### src/rtl/flt2fix_if.sv
`default_nettype none
// ============================================================================
//  Module      : flt2fix_if
//  Description : Control handshake and byte-wide data-memory bus between
//                the float16 -> 8.8 fixed-point engine and its environment
//                (core control, request/grant arbiter and data memory).
//  Revision    : 1.0 - initial release
// ============================================================================
interface flt2fix_if #(
    parameter int AW = 8
);
    logic          Start;      // begin conversion
    logic          Done;       // conversion finished, result in memory
    logic          mem_req;    // engine requests the memory port
    logic          mem_gnt;    // arbiter grant
    logic [AW-1:0] mem_addr;   // byte address
    logic          mem_we;     // write enable (only meaningful with grant)
    logic [7:0]    mem_wdata;  // write byte
    logic [7:0]    mem_rdata;  // read byte, one cycle after an accepted read

    // Engine side
    modport master (
        input  Start,
        input  mem_gnt,
        input  mem_rdata,
        output Done,
        output mem_req,
        output mem_addr,
        output mem_we,
        output mem_wdata
    );

    // Environment side (core, arbiter, memory)
    modport slave (
        output Start,
        output mem_gnt,
        output mem_rdata,
        input  Done,
        input  mem_req,
        input  mem_addr,
        input  mem_we,
        input  mem_wdata
    );
endinterface
`default_nettype wire

### src/rtl/flt2fix_engine.sv
`default_nettype none
// ============================================================================
//  Module      : flt2fix_engine
//  Description : Reads a float16 from data memory through a shared,
//                arbitrated byte port, converts it to signed 8.8 fixed point
//                with a one-bit-per-cycle shifter (truncating toward zero,
//                saturating on overflow) and writes the result back.
//  Revision    : 1.0 - initial release
// ============================================================================
module flt2fix_engine #(
    parameter int AW       = 8,
    parameter int SRC_ADDR = 4,
    parameter int DST_ADDR = 6
) (
    input  logic        Clk,
    input  logic        Reset,
    flt2fix_if.master   bus
);

    // ------------------------------------------------------------------
    // Constants
    // ------------------------------------------------------------------
    localparam logic [AW-1:0] c_src_lo = AW'(SRC_ADDR);
    localparam logic [AW-1:0] c_src_hi = AW'(SRC_ADDR + 1);
    localparam logic [AW-1:0] c_dst_lo = AW'(DST_ADDR);
    localparam logic [AW-1:0] c_dst_hi = AW'(DST_ADDR + 1);

    // Exponent at which the 11-bit magnitude already sits in 8.8 alignment
    localparam logic [4:0] c_exp_unity = 5'd17;
    // Exponent from which any value overflows the 8.8 range
    localparam logic [4:0] c_exp_sat   = 5'd23;
    // Right shifts beyond this always produce zero, so they are capped
    localparam logic [4:0] c_max_rshift = 5'd12;

    localparam logic [3:0] c_st_idle    = 4'd0;
    localparam logic [3:0] c_st_rd_lo   = 4'd1;
    localparam logic [3:0] c_st_rd_hi   = 4'd2;
    localparam logic [3:0] c_st_rd_wait = 4'd3;
    localparam logic [3:0] c_st_calc    = 4'd4;
    localparam logic [3:0] c_st_shift   = 4'd5;
    localparam logic [3:0] c_st_wr_lo   = 4'd6;
    localparam logic [3:0] c_st_wr_hi   = 4'd7;
    localparam logic [3:0] c_st_done    = 4'd8;

    // ------------------------------------------------------------------
    // State and datapath registers
    // ------------------------------------------------------------------
    logic [3:0]  r_state;
    logic        r_first_hi;   // first cycle in RD_HI: low byte is on rdata
    logic [7:0]  r_f_lo;       // captured low byte of the half-float
    logic [15:0] r_f_word;     // complete half-float
    logic        r_sign;
    logic [16:0] r_mag;        // magnitude being aligned to 8.8
    logic        r_left;       // shift direction: 1 = left
    logic [3:0]  r_cnt;        // remaining shift steps
    logic [15:0] r_result;     // final 8.8 word

    // ------------------------------------------------------------------
    // Decode of the captured half-float
    // ------------------------------------------------------------------
    logic [4:0]  w_exp;
    logic [16:0] w_mag_init;
    logic        w_sat;
    logic        w_left;
    logic [3:0]  w_shift_n;
    logic [16:0] w_mag_next;

    assign w_exp      = r_f_word[14:10];
    assign w_mag_init = {6'd0, (w_exp != 5'd0), r_f_word[9:0]};
    assign w_sat      = (w_exp >= c_exp_sat);
    assign w_mag_next = r_left ? {r_mag[15:0], 1'b0} : {1'b0, r_mag[16:1]};

    // Shift direction and count from the exponent distance to unity
    always_comb begin
        w_left    = 1'b0;
        w_shift_n = 4'd0;
        if (w_exp > c_exp_unity) begin
            w_left    = 1'b1;
            w_shift_n = 4'(w_exp - c_exp_unity);
        end else if (w_exp < c_exp_unity) begin
            if ((c_exp_unity - w_exp) > c_max_rshift) begin
                w_shift_n = 4'(c_max_rshift);
            end else begin
                w_shift_n = 4'(c_exp_unity - w_exp);
            end
        end
    end

    // Saturate the aligned magnitude and apply the sign. A negative zero
    // naturally comes out as 0x0000 because -0 == 0 in two's complement.
    function automatic logic [15:0] form_result(input logic neg,
                                                input logic [16:0] m);
        logic [15:0] r;
        if (m >= 17'd32768) begin
            r = neg ? 16'h8000 : 16'h7FFF;
        end else if (neg) begin
            r = (~m[15:0]) + 16'd1;
        end else begin
            r = m[15:0];
        end
        return r;
    endfunction

    // ------------------------------------------------------------------
    // Sequencer: memory reads, decode, iterative shift, memory writes
    // ------------------------------------------------------------------
    always_ff @(posedge Clk) begin
        if (Reset) begin
            r_state    <= c_st_idle;
            r_first_hi <= 1'b0;
            r_f_lo     <= 8'd0;
            r_f_word   <= 16'd0;
            r_sign     <= 1'b0;
            r_mag      <= 17'd0;
            r_left     <= 1'b0;
            r_cnt      <= 4'd0;
            r_result   <= 16'd0;
        end else begin
            case (r_state)
                c_st_idle: begin
                    if (bus.Start) begin
                        r_state <= c_st_rd_lo;
                    end
                end

                c_st_rd_lo: begin
                    if (bus.mem_gnt) begin
                        r_state    <= c_st_rd_hi;
                        r_first_hi <= 1'b1;
                    end
                end

                // The low byte answers the read accepted in RD_LO, so it is
                // valid only in the first RD_HI cycle, grant or not.
                c_st_rd_hi: begin
                    if (r_first_hi) begin
                        r_f_lo     <= bus.mem_rdata;
                        r_first_hi <= 1'b0;
                    end
                    if (bus.mem_gnt) begin
                        r_state <= c_st_rd_wait;
                    end
                end

                c_st_rd_wait: begin
                    r_f_word <= {bus.mem_rdata, r_f_lo};
                    r_state  <= c_st_calc;
                end

                c_st_calc: begin
                    r_sign <= r_f_word[15];
                    r_mag  <= w_mag_init;
                    r_left <= w_left;
                    r_cnt  <= w_shift_n;
                    if (w_sat) begin
                        r_result <= r_f_word[15] ? 16'h8000 : 16'h7FFF;
                        r_state  <= c_st_wr_lo;
                    end else if (w_shift_n == 4'd0) begin
                        r_result <= form_result(r_f_word[15], w_mag_init);
                        r_state  <= c_st_wr_lo;
                    end else begin
                        r_state  <= c_st_shift;
                    end
                end

                // One bit per cycle; the result is formed from the value
                // produced by the final step.
                c_st_shift: begin
                    r_mag <= w_mag_next;
                    r_cnt <= r_cnt - 4'd1;
                    if (r_cnt == 4'd1) begin
                        r_result <= form_result(r_sign, w_mag_next);
                        r_state  <= c_st_wr_lo;
                    end
                end

                c_st_wr_lo: begin
                    if (bus.mem_gnt) begin
                        r_state <= c_st_wr_hi;
                    end
                end

                c_st_wr_hi: begin
                    if (bus.mem_gnt) begin
                        r_state <= c_st_done;
                    end
                end

                c_st_done: begin
                    if (bus.Start) begin
                        r_state <= c_st_rd_lo;
                    end
                end

                default: begin
                    r_state <= c_st_idle;
                end
            endcase
        end
    end

    // ------------------------------------------------------------------
    // Bus outputs decoded from the current state; writes are qualified
    // by the grant so an un-granted cycle never strobes the memory.
    // ------------------------------------------------------------------
    logic          w_req;
    logic [AW-1:0] w_addr;
    logic          w_we;
    logic [7:0]    w_wdata;
    logic          w_done;

    // Per-state drive of request, address, write strobe/data and Done
    always_comb begin
        w_req   = 1'b0;
        w_addr  = '0;
        w_we    = 1'b0;
        w_wdata = 8'd0;
        w_done  = 1'b0;
        case (r_state)
            c_st_rd_lo: begin
                w_req  = 1'b1;
                w_addr = c_src_lo;
            end
            c_st_rd_hi: begin
                w_req  = 1'b1;
                w_addr = c_src_hi;
            end
            c_st_rd_wait: begin
                w_req  = 1'b1;
                w_addr = c_src_hi;
            end
            c_st_wr_lo: begin
                w_req   = 1'b1;
                w_addr  = c_dst_lo;
                w_wdata = r_result[7:0];
                w_we    = bus.mem_gnt;
            end
            c_st_wr_hi: begin
                w_req   = 1'b1;
                w_addr  = c_dst_hi;
                w_wdata = r_result[15:8];
                w_we    = bus.mem_gnt;
            end
            c_st_done: begin
                w_done = 1'b1;
            end
            default: begin
                w_req = 1'b0;
            end
        endcase
    end

    assign bus.mem_req   = w_req;
    assign bus.mem_addr  = w_addr;
    assign bus.mem_we    = w_we;
    assign bus.mem_wdata = w_wdata;
    assign bus.Done      = w_done;

endmodule
`default_nettype wire
### src/flat_wrapper.sv
// flat-port wrapper written by rule: the top's interface ports become plain ports
module flt2fix_engine_flat 
#(
    parameter int AW       = 8,
    parameter int SRC_ADDR = 4,
    parameter int DST_ADDR = 6
)
  (Clk, Reset, bus_Start, bus_mem_gnt, bus_mem_rdata, bus_Done, bus_mem_req, bus_mem_addr, bus_mem_we, bus_mem_wdata);
  flt2fix_if #(.AW(AW)) bus_i ();
  input  logic Clk;
  input  logic Reset;
  input wire logic [$bits(bus_i.Start)-1:0] bus_Start;
  input wire logic [$bits(bus_i.mem_gnt)-1:0] bus_mem_gnt;
  input wire logic [$bits(bus_i.mem_rdata)-1:0] bus_mem_rdata;
  output wire logic [$bits(bus_i.Done)-1:0] bus_Done;
  output wire logic [$bits(bus_i.mem_req)-1:0] bus_mem_req;
  output wire logic [$bits(bus_i.mem_addr)-1:0] bus_mem_addr;
  output wire logic [$bits(bus_i.mem_we)-1:0] bus_mem_we;
  output wire logic [$bits(bus_i.mem_wdata)-1:0] bus_mem_wdata;
  assign bus_i.Start = bus_Start;
  assign bus_i.mem_gnt = bus_mem_gnt;
  assign bus_i.mem_rdata = bus_mem_rdata;
  assign bus_Done = bus_i.Done;
  assign bus_mem_req = bus_i.mem_req;
  assign bus_mem_addr = bus_i.mem_addr;
  assign bus_mem_we = bus_i.mem_we;
  assign bus_mem_wdata = bus_i.mem_wdata;
  flt2fix_engine #(.AW(AW), .SRC_ADDR(SRC_ADDR), .DST_ADDR(DST_ADDR)) u_core (.Clk(Clk), .Reset(Reset), .bus(bus_i));
endmodule
### config.mk
export PLATFORM = ihp-sg13g2
export DESIGN_NAME = flt2fix_engine_flat
export DESIGN_NICKNAME = d
export VERILOG_FILES = /design/src/rtl/flt2fix_if.sv /design/src/rtl/flt2fix_engine.sv /design/src/flat_wrapper.sv
export SDC_FILE = /design/constraint.sdc
export NUM_CORES = 1
export LEC_CHECK = 0
export ABC_AREA = 1
export BUFFER_PORTS_ARGS = -buffer_cell sg13g2_buf_4
export CORE_ASPECT_RATIO = 1.4
export CORE_MARGIN = 18
export CORE_UTILIZATION = 60
export CTS_CLUSTER_SIZE = 7
export DETAILED_ROUTE_END_ITERATION = 8
export PLACE_DENSITY = 0.85
export SLEW_MARGIN = 10
export SYNTH_ARGS = -nofsm -noshare
export SYNTH_HDL_FRONTEND = slang
export SYNTH_SLANG_ARGS = --single-unit
### constraint.sdc
create_clock -name Clk -period 3 [get_ports Clk]
set_clock_uncertainty 0.05 [all_clocks]
set_input_delay 0.45 -clock Clk [delete_from_list [all_inputs] [get_ports Clk]]
set_output_delay 0.45 -clock Clk [all_outputs]
set_load 0.005 [all_outputs]
### ihp-sg13g2_excerpts/config.mk
# From ihp-sg13g2/config.mk (excerpt)
# A value set with ?= is a default, which the design's own settings replace.
export DONT_USE_CELLS += \
sg13g2_lgcp_1 \
sg13g2_sighold \
sg13g2_slgcp_1 \
sg13g2_dfrbp_2
export IO_PLACER_V ?= Metal2
export IO_PLACER_H ?= Metal3
export MIN_ROUTING_LAYER    ?= Metal2
export MAX_ROUTING_LAYER    ?= Metal5
### ihp-sg13g2_excerpts/tech.lef
# From ihp-sg13g2/lef/sg13g2_tech.lef (excerpt)
LAYER Metal2
  TYPE ROUTING ;
  DIRECTION VERTICAL ;
  PITCH 0.48 ;
  WIDTH 0.20 ;
END Metal2
LAYER Metal3
  TYPE ROUTING ;
  DIRECTION HORIZONTAL ;
  PITCH 0.42 ;
  WIDTH 0.20 ;
END Metal3
LAYER Metal4
  TYPE ROUTING ;
  DIRECTION VERTICAL ;
  PITCH 0.48 ;
  WIDTH 0.20 ;
END Metal4
LAYER Metal5
  TYPE ROUTING ;
  DIRECTION HORIZONTAL ;
  PITCH 0.42 ;
  WIDTH 0.20 ;
END Metal5
# From ihp-sg13g2/lef/sg13g2_stdcell.lef (excerpt)
SITE CoreSite
  CLASS CORE ;
  SIZE 0.48 BY 3.78 ;
END CoreSite
### ihp-sg13g2_excerpts/setRC.tcl
# From ihp-sg13g2/setRC.tcl (excerpt)
# kohm/um and pF/um, for estimates until the routed wires are extracted.
set_layer_rc -layer Metal2 -resistance 2.53519E-03 -capacitance 1.69121E-04
set_layer_rc -layer Metal3 -resistance 1.54329E-03 -capacitance 1.82832E-04
set_layer_rc -layer Metal4 -resistance 6.31424E-04 -capacitance 1.66454E-04
set_layer_rc -layer Metal5 -resistance 6.84051E-04 -capacitance 8.57431E-05
set_wire_rc -signal -resistance 2.07259E-03 -capacitance 1.73072E-04
set_wire_rc -clock -resistance 2.48603E-03 -capacitance 1.44812E-04
### ihp-sg13g2_excerpts/cells.lib
/* Excerpt of the cell library that the flow read, with its values unchanged. It holds, for a
   selection of cell families, the type with the most instances after synthesis of the first run.
   Some cells of the worst setup path after synthesis of the first run are included. Some of that
   path's arcs have their delay table, in full. Further tables are examples, with their first few
   index points only. Everything else is left out. */
/* ihp-sg13g2/lib/sg13g2_stdcell_typ_1p20V_25C.lib */
library (sg13g2_stdcell_typ_1p20V_25C) {
  delay_model : table_lookup;
  capacitive_load_unit (1,pf);
  leakage_power_unit : "1pW";
  time_unit : "1ns";
  voltage_unit : "1V";
  nom_temperature : 25;
  nom_voltage : 1.2;
  operating_conditions (sg13g2_stdcell_typ_1p20V_25C) {
    process : 1;
    temperature : 25;
    voltage : 1.2;
  }
  power_lut_template (POWER_7x7ds1) {
    variable_1 : input_transition_time;
    variable_2 : total_output_net_capacitance;
  }
  lu_table_template (TIMING_DELAY_7x7ds1) {
    variable_1 : input_net_transition;
    variable_2 : total_output_net_capacitance;
  }
  cell (sg13g2_a21oi_1) {
    area : 9.072;
    cell_leakage_power : 114.477;
    pin (Y) {
      direction : "output";
      function : "!((A1*A2)+B1)";
      internal_power () {
        related_pin : "B1";
        rise_power (POWER_7x7ds1) {
          index_1 ("0.0186, 0.0966, 0.174");
          index_2 ("0.001, 0.0234, 0.039");
          values ( \
            "0.00220478, 0.00264468, 0.0026041", \
            "0.00214634, 0.00240001, 0.00244723", \
            "0.00229774, 0.00232475, 0.00238325" \
          );
        }
      }
    }
    pin (A1) {
      direction : "input";
      capacitance : 0.00301392;
    }
    pin (A2) {
      direction : "input";
      capacitance : 0.00304949;
    }
    pin (B1) {
      direction : "input";
      capacitance : 0.00287829;
    }
  }
  cell (sg13g2_buf_8) {
    area : 23.5872;
    pin (X) {
      direction : "output";
      function : "A";
      timing () {
        related_pin : "A";
        timing_sense : positive_unate;
        timing_type : combinational;
        cell_fall (TIMING_DELAY_7x7ds1) {
          index_1 ("0.0186, 0.0966, 0.174, 0.3294, 0.6408, 1.263, 2.5074");
          index_2 ("0.001, 0.1872, 0.312, 0.5184, 0.864, 1.44, 2.4");
          values ( \
            "0.0630408, 0.128584, 0.164302, 0.222447, 0.319423, 0.480942, 0.749679", \
            "0.100198, 0.166951, 0.202729, 0.260967, 0.357986, 0.519298, 0.787991", \
            "0.124937, 0.193854, 0.229647, 0.287936, 0.384826, 0.546217, 0.814808", \
            "0.160674, 0.234479, 0.270332, 0.328381, 0.425315, 0.58644, 0.855168", \
            "0.209615, 0.292884, 0.329405, 0.386781, 0.483137, 0.643491, 0.912004", \
            "0.270826, 0.368124, 0.405768, 0.465241, 0.5607, 0.720198, 0.98756", \
            "0.347584, 0.465706, 0.509064, 0.569767, 0.666411, 0.82741, 1.09411" \
          );
        }
      }
    }
    pin (A) {
      direction : "input";
      capacitance : 0.00856578;
    }
  }
  cell (sg13g2_inv_1) {
    area : 5.4432;
    cell_leakage_power : 63.0032;
    pin (Y) {
      direction : "output";
      function : "!(A)";
    }
    pin (A) {
      direction : "input";
      capacitance : 0.00286745;
    }
  }
  cell (sg13g2_nand2_1) {
    area : 7.2576;
    cell_leakage_power : 81.2456;
    pin (Y) {
      direction : "output";
      function : "!(A*B)";
    }
    pin (A) {
      direction : "input";
      capacitance : 0.00288593;
    }
    pin (B) {
      direction : "input";
      capacitance : 0.00297812;
    }
  }
  cell (sg13g2_nand3_1) {
    area : 9.072;
    pin (Y) {
      direction : "output";
      function : "!(A*B*C)";
      timing () {
        related_pin : "A";
        timing_sense : negative_unate;
        timing_type : combinational;
        cell_fall (TIMING_DELAY_7x7ds1) {
          index_1 ("0.0186, 0.0966, 0.174, 0.3294, 0.6408, 1.263, 2.5074");
          index_2 ("0.001, 0.0234, 0.039, 0.0648, 0.108, 0.18, 0.3");
          values ( \
            "0.0439296, 0.180243, 0.273306, 0.426913, 0.684112, 1.11264, 1.82685", \
            "0.0694206, 0.217081, 0.310674, 0.464647, 0.722055, 1.15111, 1.86538", \
            "0.0856332, 0.252329, 0.347774, 0.502035, 0.759518, 1.18809, 1.90242", \
            "0.108146, 0.311207, 0.416124, 0.575859, 0.834069, 1.2623, 1.97746", \
            "0.140848, 0.401689, 0.527262, 0.708536, 0.98259, 1.41476, 2.12781", \
            "0.187646, 0.531913, 0.692326, 0.915855, 1.23504, 1.70455, 2.43509", \
            "0.254861, 0.712685, 0.926169, 1.21319, 1.61689, 2.17871, 2.99382" \
          );
        }
      }
    }
    pin (A) {
      direction : "input";
      capacitance : 0.00287977;
    }
    pin (B) {
      direction : "input";
      capacitance : 0.00300949;
    }
    pin (C) {
      direction : "input";
      capacitance : 0.00297917;
    }
  }
  cell (sg13g2_o21ai_1) {
    area : 9.072;
    cell_leakage_power : 126.64;
    pin (Y) {
      direction : "output";
      function : "!((A1+A2)*B1)";
      timing () {
        related_pin : "A2";
        timing_sense : negative_unate;
        timing_type : combinational;
        cell_rise (TIMING_DELAY_7x7ds1) {
          index_1 ("0.0186, 0.0966, 0.174, 0.3294, 0.6408, 1.263, 2.5074");
          index_2 ("0.001, 0.0234, 0.039, 0.0648, 0.108, 0.18, 0.3");
          values ( \
            "0.0584838, 0.216364, 0.323736, 0.501108, 0.797254, 1.29094, 2.11355", \
            "0.0878974, 0.251992, 0.359716, 0.537206, 0.834034, 1.32767, 2.1505", \
            "0.108542, 0.286795, 0.394957, 0.572486, 0.869307, 1.3633, 2.186", \
            "0.138326, 0.351492, 0.466028, 0.646014, 0.942668, 1.43697, 2.25916", \
            "0.182284, 0.454787, 0.590403, 0.787454, 1.09313, 1.58775, 2.4096", \
            "0.246029, 0.602823, 0.773941, 1.01491, 1.36082, 1.8818, 2.7062", \
            "0.341258, 0.812032, 1.03885, 1.34698, 1.78162, 2.39048, 3.28783" \
          );
        }
      }
    }
    pin (A1) {
      direction : "input";
      capacitance : 0.00337155;
    }
    pin (A2) {
      direction : "input";
      capacitance : 0.0033406;
    }
    pin (B1) {
      direction : "input";
      capacitance : 0.00320963;
    }
  }
}
* Use of the excerpt's cells after synthesis of the first run
Cells by type:
- a21oi_1 | count 89, area of all instances 807.4 um^2
- nand2_1 | count 87, area of all instances 631.4 um^2
- o21ai_1 | count 74, area of all instances 671.3 um^2
- inv_1 | count 69, area of all instances 375.6 um^2
- nand3_1 | count 17, area of all instances 154.2 um^2
- buf_8 | count 1, area of all instances 23.6 um^2
- other types (25) | count 256, area of all instances 5141.6 um^2
- all cells | count 593, area of all instances 7805.1 um^2

* Worst setup path after synthesis of the first run, arc by arc
OpenSTA, ideal clock, no wires.
Launch: path kind reg2reg, clock arrival at the launching flip-flop 0.0000 ns
Arc by arc:
- dfrbpq_1 | arc CLK -> Q, edges rise -> rise, input slew 0.0000 ns, fanout 4, load capacitance 0.0287 pF, arc delay 0.2272 ns
- inv_2 | arc A -> Y, edges rise -> fall, input slew 0.1244 ns, fanout 2, load capacitance 0.0113 pF, arc delay 0.0580 ns
- buf_8 | arc A -> X, edges fall -> fall, input slew 0.0408 ns, fanout 10, load capacitance 0.0322 pF, arc delay 0.0847 ns
- nand2_2 | arc A -> Y, edges fall -> rise, input slew 0.0283 ns, fanout 4, load capacitance 0.0113 pF, arc delay 0.0383 ns
- nor2b_1 | arc B_N -> Y, edges rise -> rise, input slew 0.0408 ns, fanout 3, load capacitance 0.0089 pF, arc delay 0.1280 ns
- nand3_1 | arc A -> Y, edges rise -> fall, input slew 0.1000 ns, fanout 4, load capacitance 0.0136 pF, arc delay 0.1537 ns
- nand2b_1 | arc A_N -> Y, edges fall -> fall, input slew 0.1486 ns, fanout 2, load capacitance 0.0060 pF, arc delay 0.1299 ns
- o21ai_1 | arc A2 -> Y, edges fall -> rise, input slew 0.0564 ns, fanout 3, load capacitance 0.0121 pF, arc delay 0.1527 ns
- nand2_2 | arc A -> Y, edges rise -> fall, input slew 0.1571 ns, fanout 1, load capacitance 0.0051 pF, arc delay 0.0703 ns
- xnor2_1 | arc B -> Y, edges fall -> rise, input slew 0.0511 ns, fanout 1, load capacitance 0.0029 pF, arc delay 0.0707 ns
- nand2_1 | arc A -> Y, edges rise -> fall, input slew 0.0598 ns, fanout 1, load capacitance 0.0030 pF, arc delay 0.0516 ns
- a21oi_1 | arc A1 -> Y, edges fall -> rise, input slew 0.0377 ns, fanout 1, load capacitance 0.0014 pF, arc delay 0.0556 ns
End of the path: arrival time 1.2208 ns, data required time 2.8263 ns, path slack 1.6055 ns

==> flow_summary_export.csv, run 1 <==
group,metric,value,unit
setup_path,crit_path_start_kind,"flip-flop",
timing,fin_ws,1033,ps
power,internal_power,2.003,mW
setup_path,critPathCaptureType,"flip-flop",
power,power,2.759,mW
cts,cts_max_level,4,
timing,max_slew_margin,87.89,%
setup_path,cp_data_arrival_time,2110,ps
timing,slew_viol_final,0,
power,pwr-share-clk,24.6,%
setup_path,critPathKind,"reg2reg",
hold_path,hp-class,"in2reg",
cts,cts_resized,0,
logic_synthesis,ys_seq_area_share,42.68,%
setup_path,cp_top_family,"buffers and inverters",
cts,clkTransAtPathRegs,40,ps
detailed_routing,drc,0,
logic_synthesis,yosys_warnings,1,
cts,hold_buffers,0,
global_routing,antenna_found_initial,0,
global_routing,track_usage,9.897,%
detailed_routing,antenna_left,0,
timing,fin_crit_sh,65.56,%
cts,numCtsBuffers,17,
timing,finalHoldViolations,0,
power,switchingPower,0.7554,mW
cts,cts_buffer_depth,2,
global_routing,grt.overflow.total,0,
setup_path,cp-startpoint,"u_core.r_state[2]",
power,power.leakage,264.8,nW
floorplanning,coreArea,0.01270,sq mm
timing,rsz0062_at_grt,"false",
flow_run,maxCapViolations,0,
setup_path,crit_top_cell,"buf_1",
power,swShare,27.38,%
global_routing,grt_pass1_vias,4103,
setup_path,cp_max_fo,8,
finish,final_nets,722,
logic_synthesis,syn_area_per_cell,13.16,sq um
logic_synthesis,synth-seq-cells,68,
detailed_routing,viasPerCell,5.996,
setup_path,r2r-start,"u_core.r_state[2]",
status,violations,"max-fanout violations",
place,port_buffers,25,
power,p_comb_share,23.7,%
place,gp_congestion,0.4902,
logic_synthesis,ys_types,31,
finish,insertedDiodeCount,0,
timing,fmax,0.5084,GHz
timing,finalSetupTns,0,ps
floorplanning,rows,35,
cts,cts_sinks,68,
setup_path,rr_worst_depth,10,
finish,fillers,663,
logic_synthesis,syn_area,0.007806,sq mm
cts,clkLatencyLatePin,340,ps
detailed_routing,firstDrtPassIters,5,
detailed_routing,vias,4317,
logic_synthesis,synthTopCellsByArea,"dfrbpq_1 43%, a21oi_1 10%, o21ai_1 8.6%",
setup_path,reg2reg_to,"u_core.r_mag[4]",
timing,setup_viol,0,
logic_synthesis,synthTopCellsByCount,"89 x a21oi_1, 87 x nand2_1, 74 x o21ai_1",
power,powerDensity,303.9,mW/mm^2
power,pwr-share-seq,51.8,%
floorplanning,die_area,0.02263,sq mm
timing,hold_ws,208.1,ps
setup_path,required,3150,ps
setup_path,rrSetupSlack,1030,ps
floorplanning,nWellTaps,0,
setup_path,critPathMaxStageDelay,250,ps
timing,drv_fanout,1,
logic_synthesis,yosys_most_used_dff,"dfrbpq_1",
timing,worst_pin_slew,303.6,ps
place,pre_cts_ws,1085,ps
setup_path,cp_num_cells,10,
logic_synthesis,synth_top_area_share,42.68,%
detailed_routing,drt_iter0_markers,356,
cts,root_buffer,"buf_4",
logic_synthesis,synthCells,593,
setup_path,path_buf_inv,5,
detailed_routing,finalWirelength,15.42,mm
floorplanning,initial_utilization,61.46,%
timing,fin_crit,1967,ps
floorplanning,die-height,171.0,um
finish,area_growth,16.32,%
cts,cts_setup_buffers,0,
floorplanning,ios,31,
logic_synthesis,yosys.area.top_type,"dfrbpq_1",
global_routing,grt_max_degree,17,
status,status,"complete, but fails checks",
floorplanning,die_x,132.4,um
power,ir_worst_vdd,4.173,mV
logic_synthesis,synthMostInstantiatedCell,"a21oi_1",
place,dpl.hpwl,12.27,mm
detailed_routing,routedWlPerCell,21.42,um
setup_path,worstSetupEndpoint,"u_core.r_mag[4]",
finish,drive_above_1_share,7.500,%
global_routing,grt_pass1_wl,25.14,mm
setup_path,crit_chain,"inv_2 -> nor2_1 -> nand2_1 -> nor2_1 -> buf_1 -> buf_1 -> buf_1 -> buf_1 -> nand2_1 -> a21oi_1",
setup_path,slowest_stage,"dfrbpq_1",
cts,cts_tree,"done",
[layout make-up]
class | instances | area, sq um | share of cell area, %
multi-input combinational | 412 | 3703 | 40.79
sequential | 68 | 3331 | 36.69
tie | 73 | 529.8 | 5.835
clock inverter | 12 | 65.32 | 0.7194
clock buffer | 17 | 391.9 | 4.317
timing repair buffer | 65 | 653.2 | 7.194
inverter | 73 | 404.6 | 4.456
[power groups by stage]
stage          Sequential, mW  Combinational (mW)  Clock [mW]
3_5_place_dp             1.44               0.638           0
6_report                 1.43               0.652       0.677
2_1_floorplan            1.41               0.497           0
3_3_place_gp             1.43               0.611           0
4_1_cts                  1.43               0.644       0.686
5_1_grt                  1.43               0.732       0.733
[per-layer routing]
layer	wire (um)	vias up	GRT usage (%)
Metal1	-	2188	-
Metal2	8457	1906	28.97
Metal3	5569	221	12.25
Metal4	1389	2	0.8059
Metal5	4	-	0
[worst min path at each step]
| stage | slack, ps | from | endpoint | depth (start not counted) |
|---|---|---|---|---|
| global route | 170 | Reset | u_core.r_cnt[1] | 2 |
| floorplan | 220 | u_core.r_f_lo[0] | u_core.r_f_lo[0] | 2 |
| CTS | 200 | Reset | u_core.r_cnt[1] | 2 |
| global placement | 230 | u_core.r_f_lo[1] | u_core.r_f_lo[1] | 2 |
| detailed placement | 230 | u_core.r_f_lo[5] | u_core.r_f_lo[5] | 2 |
| finish | 210 | Reset | u_core.r_cnt[1] | 2 |
[logic make-up after synthesis]
family | share of synthesized area (%)
mux | 0.2325
buf+inv | 9.694
other cells | 0.1860
compound gates | 22.96
simple gates | 21.08
flops | 42.68
xor+xnor | 3.161
[sequential cells by signal, indices dropped and copies added (netlist names)]
name,count
u_core.r_mag,17
u_core.r_f_word,16
u_core.r_result,16
u_core.r_f_lo,8
u_core.r_cnt,4
u_core.r_state,4
u_core.r_first_hi,1
u_core.r_left,1
u_core.r_sign,1
[per-stage QoR]
step                util [%]  instance area [sq um]  cells
floorplan                  -                   8321    664
global placement       67.89                   8622    691
detailed placement     67.89                   8622    691
CTS                    71.49                   9079    720
global route           71.49                   9079    720
finish                 71.49                   9079    720
[cells in the final DEF (no fill, tap or decap), drive strengths merged]
master,n
nand4,4
xor2,6
a21o,5
a221oi,8
nand2,91
a22oi,11
dfrbpq,68
o21ai,74
tiehi,68
nor4,2
nor2,58
tielo,5
nor3,14
nor2b,8
nand2b,10
a21oi,90
inv,85
buf,82
xnor2,11
nand3,17
mux2,1
nand3b,2
Power figures use the tool's default switching activity.
==> run 2: changes to the inputs <==
CORE_UTILIZATION = 55   (was 60)
PLACE_DENSITY = 0.82   (was 0.85)
clock period = 1.8 ns   (was 3 ns; I/O delays follow)
==> run 2 against run 1 <==
Net effect: global-route usage shrank 0.70 points; worst hold slack got worse by 120 ps; clock power rose to 2.8 times the previous value; cell count increased by 1.3%; critical path depth increased by 3; clock-buffer cell count did not move; wire length barely moved; via count increased by 0.12%; final area increased by 4.8%; largest power group unchanged; critical path type unchanged; the run still ends with max-fanout violations unresolved; sequential power grew 66%.
==> flow_summary_export.csv, run 2 (same netlist as run 1, synthesis figures left out) <==
group,metric,value,unit
cts,root_buffer,"buf_8",
finish,fillers,684,
global_routing,grt_pass1_wl,24.97,mm
finish,layout_commonest_cell,"a21oi_1",
timing,drv_fanout,1,
timing,slew_viol_final,0,
hold_path,hp-class,"in2reg",
finish,top_register,"u_core.r_mag",
cts,clkLatencyLatePin,290,ps
hold_path,holdPathStages,2,
floorplanning,rows,37,
floorplanning,die-height,177.0,um
setup_path,r2r-start,"u_core.r_left",
finish,largest_register_ffs,17,
setup_path,cp_max_fo,8,
timing,fin_crit_sh,91.82,%
finish,seq_area,0.003331,sq mm
setup_path,rr_worst_depth,13,
setup_path,rrSetupSlack,150,ps
finish,area_growth,21.90,%
floorplanning,initial_utilization,55.63,%
timing,worst_pin_slew,395.2,ps
timing,fmax,0.6051,GHz
floorplanning,die_x,136.7,um
cts,clkTransAtPathRegs,30,ps
status,status,"complete, but fails checks",
floorplanning,ios,31,
finish,multi_input_area,0.003710,sq mm
finish,insertedDiodeCount,0,
finish,reg_top3,"u_core.r_mag: 17 flops, u_core.r_f_word: 16 flops, u_core.r_result: 16 flops",
finish,drive_above_1_share,8.093,%
cts,numCtsBuffers,17,
place,dpl_cell_area,0.008689,sq mm
setup_path,required,1920,ps
cts,cts_buffer_depth,2,
finish,layout_common_cells,"89 x a21oi_1, 86 x nand2_1, 81 x inv_1",
timing,max_slew_margin,84.24,%
hold_path,min_to,"u_core.r_cnt[3]",
timing,fin_crit,1653,ps
timing,setup_viol,0,
place,port_buffers,25,
global_routing,antenna_found_initial,0,
place,gp_congestion,0.4863,
setup_path,reg2reg_to,"u_core.r_result[12]",
detailed_routing,wl_metal3,5.587,mm
global_routing,grt_pass1_vias,4100,
setup_path,cp_data_arrival_time,1770,ps
flow_run,maxCapViolations,0,
cts,cts_sinks,68,
finish,fin_area,0.009515,sq mm
power,power.leakage,341.7,nW
finish,final_nets,731,
cts,cts_max_level,4,
global_routing,grt.overflow.total,0,
detailed_routing,firstDrtPassIters,4,
hold_path,worstHoldStart,"Reset",
detailed_routing,drt_iter0_markers,316,
timing,finalHoldViolations,0,
cts,hold_buffers,0,
detailed_routing,finalWirelength,15.43,mm
power,powerDensity,563.5,mW/mm^2
global_routing,track_usage,9.201,%
detailed_routing,routedWlPerCell,21.16,um
place,dpl.hpwl,12.21,mm
setup_path,critPathCaptureType,"flip-flop",
detailed_routing,antenna_left,0,
timing,finalSetupTns,0,ps
setup_path,critPathKind,"reg2reg",
floorplanning,nWellTaps,0,
setup_path,crit_path_start_kind,"flip-flop",
global_routing,grt_max_degree,17,
detailed_routing,metal4_length,1.337,mm
floorplanning,coreArea,0.01403,sq mm
detailed_routing,drt-metal2-wl,8.490,mm
power,ir_worst_vdd,8.329,mV
cts,cts_tree,"done",
detailed_routing,vias,4322,
detailed_routing,drc,0,
status,violations,"max-fanout violations",
detailed_routing,viasPerCell,5.929,
floorplanning,die_area,0.02419,sq mm
[run 2: repair_timing]
action                                  CTS  global route
setup buffers                             0             0
endpoints found under the setup margin    0            10
resized for setup                         0             4
endpoints found under the hold margin     0             0
[run 2: worst max-delay path by stage]
stage                            startpoint             endpoint  slack [ps]  cells past startpoint
final                         u_core.r_left  u_core.r_result[12]         150                     13
after global routing          u_core.r_left   u_core.r_result[8]         -40                     10
after CTS                 u_core.r_state[1]     bus_mem_wdata[2]          50                      7
after detailed placement      u_core.r_left  u_core.r_result[12]         190                     13
after global placement    u_core.r_state[2]  u_core.r_result[12]         240                      9
after floorplan               u_core.r_left   u_core.r_result[7]         410                     11
[run 2: layout make-up]
cell class / count / share of cell area, %
Multi-Input combinational cell: 412 / 39.00
Tie cell: 73 / 5.568
Inverter: 73 / 4.252
Clock buffer: 17 / 7.876
Timing Repair Buffer: 74 / 7.609
Clock inverter: 12 / 0.6865
Sequential cell: 68 / 35.01
[run 2: layer usage]
metal   track usage (%)  share of wire (%)  vias to the layer above
Metal2            25.30                 55                     1898
Metal5                0              0.091                        -
Metal1                -                  -                     2211
Metal4           0.9062                8.7                        6
Metal3            12.04                 36                      207
[run 2: per-stage QoR]
stage	total power, mW	setup slack, ps	utilization, %	hold slack [ps]	cells
6_report	5.362	147.3	67.81	84.71	729
2_1_floorplan	3.178	405.5	-	217.5	664
5_1_grt	5.588	-39.48	67.81	75.95	729
4_1_cts	5.364	48.57	67.74	72.07	729
3_3_place_gp	3.415	243.6	61.93	226.7	700
3_5_place_dp	3.461	186.4	61.93	231.4	700
[run 2: worst max-delay path, stage by stage, from the launching register on]
cell and delay, ps:
dfrbpq_1 200, buf_1 150, buf_1 140, nand2_1 50, nand2_1 150, nor2_1 90, nand2_1 100, nor3_2 150
inv_2 60, nor2b_2 90, nand2_2 60, nand3_1 50, nand3_1 110, a21oi_1 80
[run 2: report_power, final]
| group | internal, mW | switching [mW] |
|---|---|---|
| logic | 0.388 | 0.699 |
| registers | 2.27 | 0.110 |
| clock network | 1.35 | 0.543 |
| total | 4.01 | 1.35 |
==> run 3: changes to the inputs <==
ABC_AREA = default   (was 1)
CORE_UTILIZATION = 56   (was 55)
PLACE_DENSITY = 0.83   (was 0.82)
==> run 3 against run 2 <==
Net effect: the flow still finishes with violations (max-fanout violations); power fell by 17%; cell count rose by 7.4%; critical endpoint unchanged; die area rose by 7.9%; critical path type unchanged; wire length rose by 22%; utilization rose by 1.5 points; sequential share of layout area fell by 3.2 points; global-route usage rose by 0.89 points; largest power group unchanged.
==> flow_summary_export.csv, run 3 <==
group,metric,value,unit
setup_path,reg2reg_to,"u_core.r_result[12]",
logic_synthesis,synth-seq-cells,68,
global_routing,grt.overflow.total,0,
logic_synthesis,yosys_warnings,1,
setup_path,critPathCaptureType,"flip-flop",
power,powerDensity,425.0,mW/mm^2
detailed_routing,finalWirelength,18.81,mm
setup_path,cp_top_family,"simple AND/OR/NAND/NOR gates",
power,swShare,19.00,%
setup_path,cp_data_arrival_time,1810,ps
floorplanning,die-height,184.1,um
finish,multi_input_area,0.004772,sq mm
cts,cts_buffer_depth,2,
timing,finalSetupTns,0,ps
finish,insertedDiodeCount,0,
finish,fillers,768,
power,ir_worst_vdd,5.364,mV
floorplanning,coreArea,0.01510,sq mm
status,violations,"max-fanout violations",
global_routing,grt_pass1_vias,4564,
timing,fin_crit_sh,93.63,%
floorplanning,nWellTaps,0,
logic_synthesis,syn_area_per_cell,13.44,sq um
power,p_comb_share,9.5,%
setup_path,path_buf_inv,0,
finish,reg_top3,"u_core.r_mag: 17 flops, u_core.r_f_word: 16 flops, u_core.r_result: 16 flops",
detailed_routing,vias,4999,
cts,root_buffer,"buf_8",
finish,final_nets,785,
power,pwr-share-seq,47.7,%
finish,layout_common_cells,"81 x nor2_1, 68 x a21oi_1, 68 x tiehi",
logic_synthesis,synth_top_area_share,37.97,%
power,switchingPower,0.8453,mW
global_routing,track_usage,10.09,%
place,gp_congestion,0.5080,
finish,area_growth,19.29,%
cts,clkTransAtPathRegs,30,ps
setup_path,rrSetupSlack,110,ps
timing,setup_viol,0,
floorplanning,die_x,141.8,um
floorplanning,initial_utilization,58.11,%
finish,layout_commonest_cell,"nor2_1",
power,internal_power,3.603,mW
timing,slew_viol_final,0,
logic_synthesis,synthTopCellsByArea,"dfrbpq_1 38%, a21oi_1 7.0%, nor2_1 6.7%",
setup_path,required,1930,ps
detailed_routing,firstDrtPassIters,4,
global_routing,grt_max_degree,17,
cts,cts_max_level,4,
setup_path,crit_top_cell,"nor4_1",
setup_path,r2r-start,"u_core.r_f_word[5]",
timing,drv_fanout,1,
cts,clkLatencyLatePin,300,ps
setup_path,cp_num_cells,6,
cts,numCtsBuffers,17,
status,status,"complete, but fails checks",
logic_synthesis,yosys.area.top_type,"dfrbpq_1",
hold_path,worstHoldStart,"bus_mem_rdata[7]",
power,power.leakage,344.9,nW
detailed_routing,drc,0,
logic_synthesis,syn_area,0.008774,sq mm
setup_path,rr_worst_depth,6,
timing,rsz0062_at_grt,"false",
detailed_routing,drt_iter0_markers,520,
floorplanning,rows,38,
setup_path,slowest_stage,"or4_1",
logic_synthesis,ys_types,33,
timing,finalHoldViolations,0,
finish,seq_area,0.003333,sq mm
timing,max_slew_margin,86.08,%
timing,fmax,0.5934,GHz
power,power,4.449,mW
setup_path,crit_path_start_kind,"flip-flop",
detailed_routing,routedWlPerCell,24.02,um
timing,fin_crit,1685,ps
setup_path,critPathKind,"reg2reg",
global_routing,grt_pass1_wl,29.48,mm
global_routing,antenna_found_initial,0,
setup_path,crit_chain,"or4_1 -> nor4_1 -> a221oi_1 -> or3_1 -> nor4_1 -> nor3_1",
hold_path,hp-class,"in2reg",
floorplanning,die_area,0.02610,sq mm
detailed_routing,antenna_left,0,
logic_synthesis,ys_seq_area_share,37.97,%
logic_synthesis,synthTopCellsByCount,"81 x nor2_1, 68 x a21oi_1, 68 x dfrbpq_1",
setup_path,critPathMaxStageDelay,290,ps
hold_path,min_to,"u_core.r_f_word[15]",
hold_path,holdPathStages,3,
detailed_routing,viasPerCell,6.384,
cts,cts_sinks,68,
flow_run,maxCapViolations,0,
cts,cts_tree,"done",
logic_synthesis,yosys_most_used_dff,"dfrbpq_1",
place,dpl.hpwl,14.79,mm
finish,top_register,"u_core.r_mag",
setup_path,cp_max_fo,8,
power,pwr-share-clk,42.8,%
timing,worst_pin_slew,349.1,ps
floorplanning,ios,31,
finish,largest_register_ffs,17,
finish,fin_area,0.01047,sq mm
logic_synthesis,synthMostInstantiatedCell,"nor2_1",
logic_synthesis,synthCells,653,
place,port_buffers,25,
finish,drive_above_1_share,6.769,%
place,dpl_cell_area,0.009638,sq mm
run 3: power groups by stage:
stage	logic, mW	registers, mW	clock network (mW)
floorplan	0.286	2.12	0
global placement	0.393	2.14	0
detailed placement	0.403	2.14	0
CTS	0.409	2.12	1.93
global route	0.462	2.12	2.01
finish	0.422	2.12	1.90
run 3: layout make-up:
| type | instances | share of cell area, % |
|---|---|---|
| multi-input combinational | 494 | 45.59 |
| sequential | 68 | 31.84 |
| timing repair buffer | 94 | 8.424 |
| clock buffer | 17 | 7.159 |
| tie | 73 | 5.062 |
| inverter | 25 | 1.300 |
| clock inverter | 12 | 0.6240 |
run 3: cell families (layout without fill, tap and decap cells):
logic type             after synthesis  count (layout)  share of synthesized area, %
AO/OA/AOI/OAI                      157             157                         17.94
multiplexers                        20              20                         4.136
XOR/XNOR                            13              13                         2.151
buffers and inverters               89             148                         7.486
AND/OR/NAND/NOR                    304             304                         30.15
flip-flops                          68              68                         37.97
other                                2              73                        0.1654
run 3: worst min-delay path, stage by stage:
cell and delay (ps):
buf_4 60, nand2_1 30, a21oi_1 50
run 3: stage by stage:
| stage | hold slack [ps] | utilization [%] | instances | worst slack (ps) |
|---|---|---|---|---|
| 2_1_floorplan | 214.5 | - | 724 | 370.8 |
| 3_3_place_gp | 227.9 | 63.83 | 754 | 109.4 |
| 3_5_place_dp | 231.9 | 63.83 | 754 | 116.3 |
| 4_1_cts | 87.56 | 69.25 | 783 | 22.70 |
| 5_1_grt | 68.88 | 69.32 | 783 | 18.17 |
| 6_report | 100.4 | 69.32 | 783 | 114.7 |
run 3: worst max-delay path by stage:
stage | start | endpoint
after floorplan | u_core.r_left | u_core.r_result[12]
after global placement | u_core.r_f_word[5] | u_core.r_result[12]
after detailed placement | u_core.r_f_word[5] | u_core.r_result[12]
after CTS | u_core.r_state[0] | bus_mem_wdata[6]
after global routing | u_core.r_state[0] | bus_mem_wdata[6]
final | u_core.r_f_word[5] | u_core.r_result[12]
run 3: routing by layer:
| metal | track usage [%] | up-vias | routed length [um] |
|---|---|---|---|
| Metal3 | 11.81 | 290 | 6481 |
| Metal5 | 0 | - | 22 |
| Metal1 | - | 2480 | - |
| Metal4 | 1.127 | 2 | 2031 |
| Metal2 | 29.61 | 2227 | 10280 |
run 3: what timing repair did:
item / CTS / global route
hold buffers: 0 / 0
gates resized for setup: 2 / 4
setup endpoints to repair: 1 / 8
pin swaps: 0 / 0
setup buffers: 0 / 0
endpoints found under the hold margin: 0 / 0
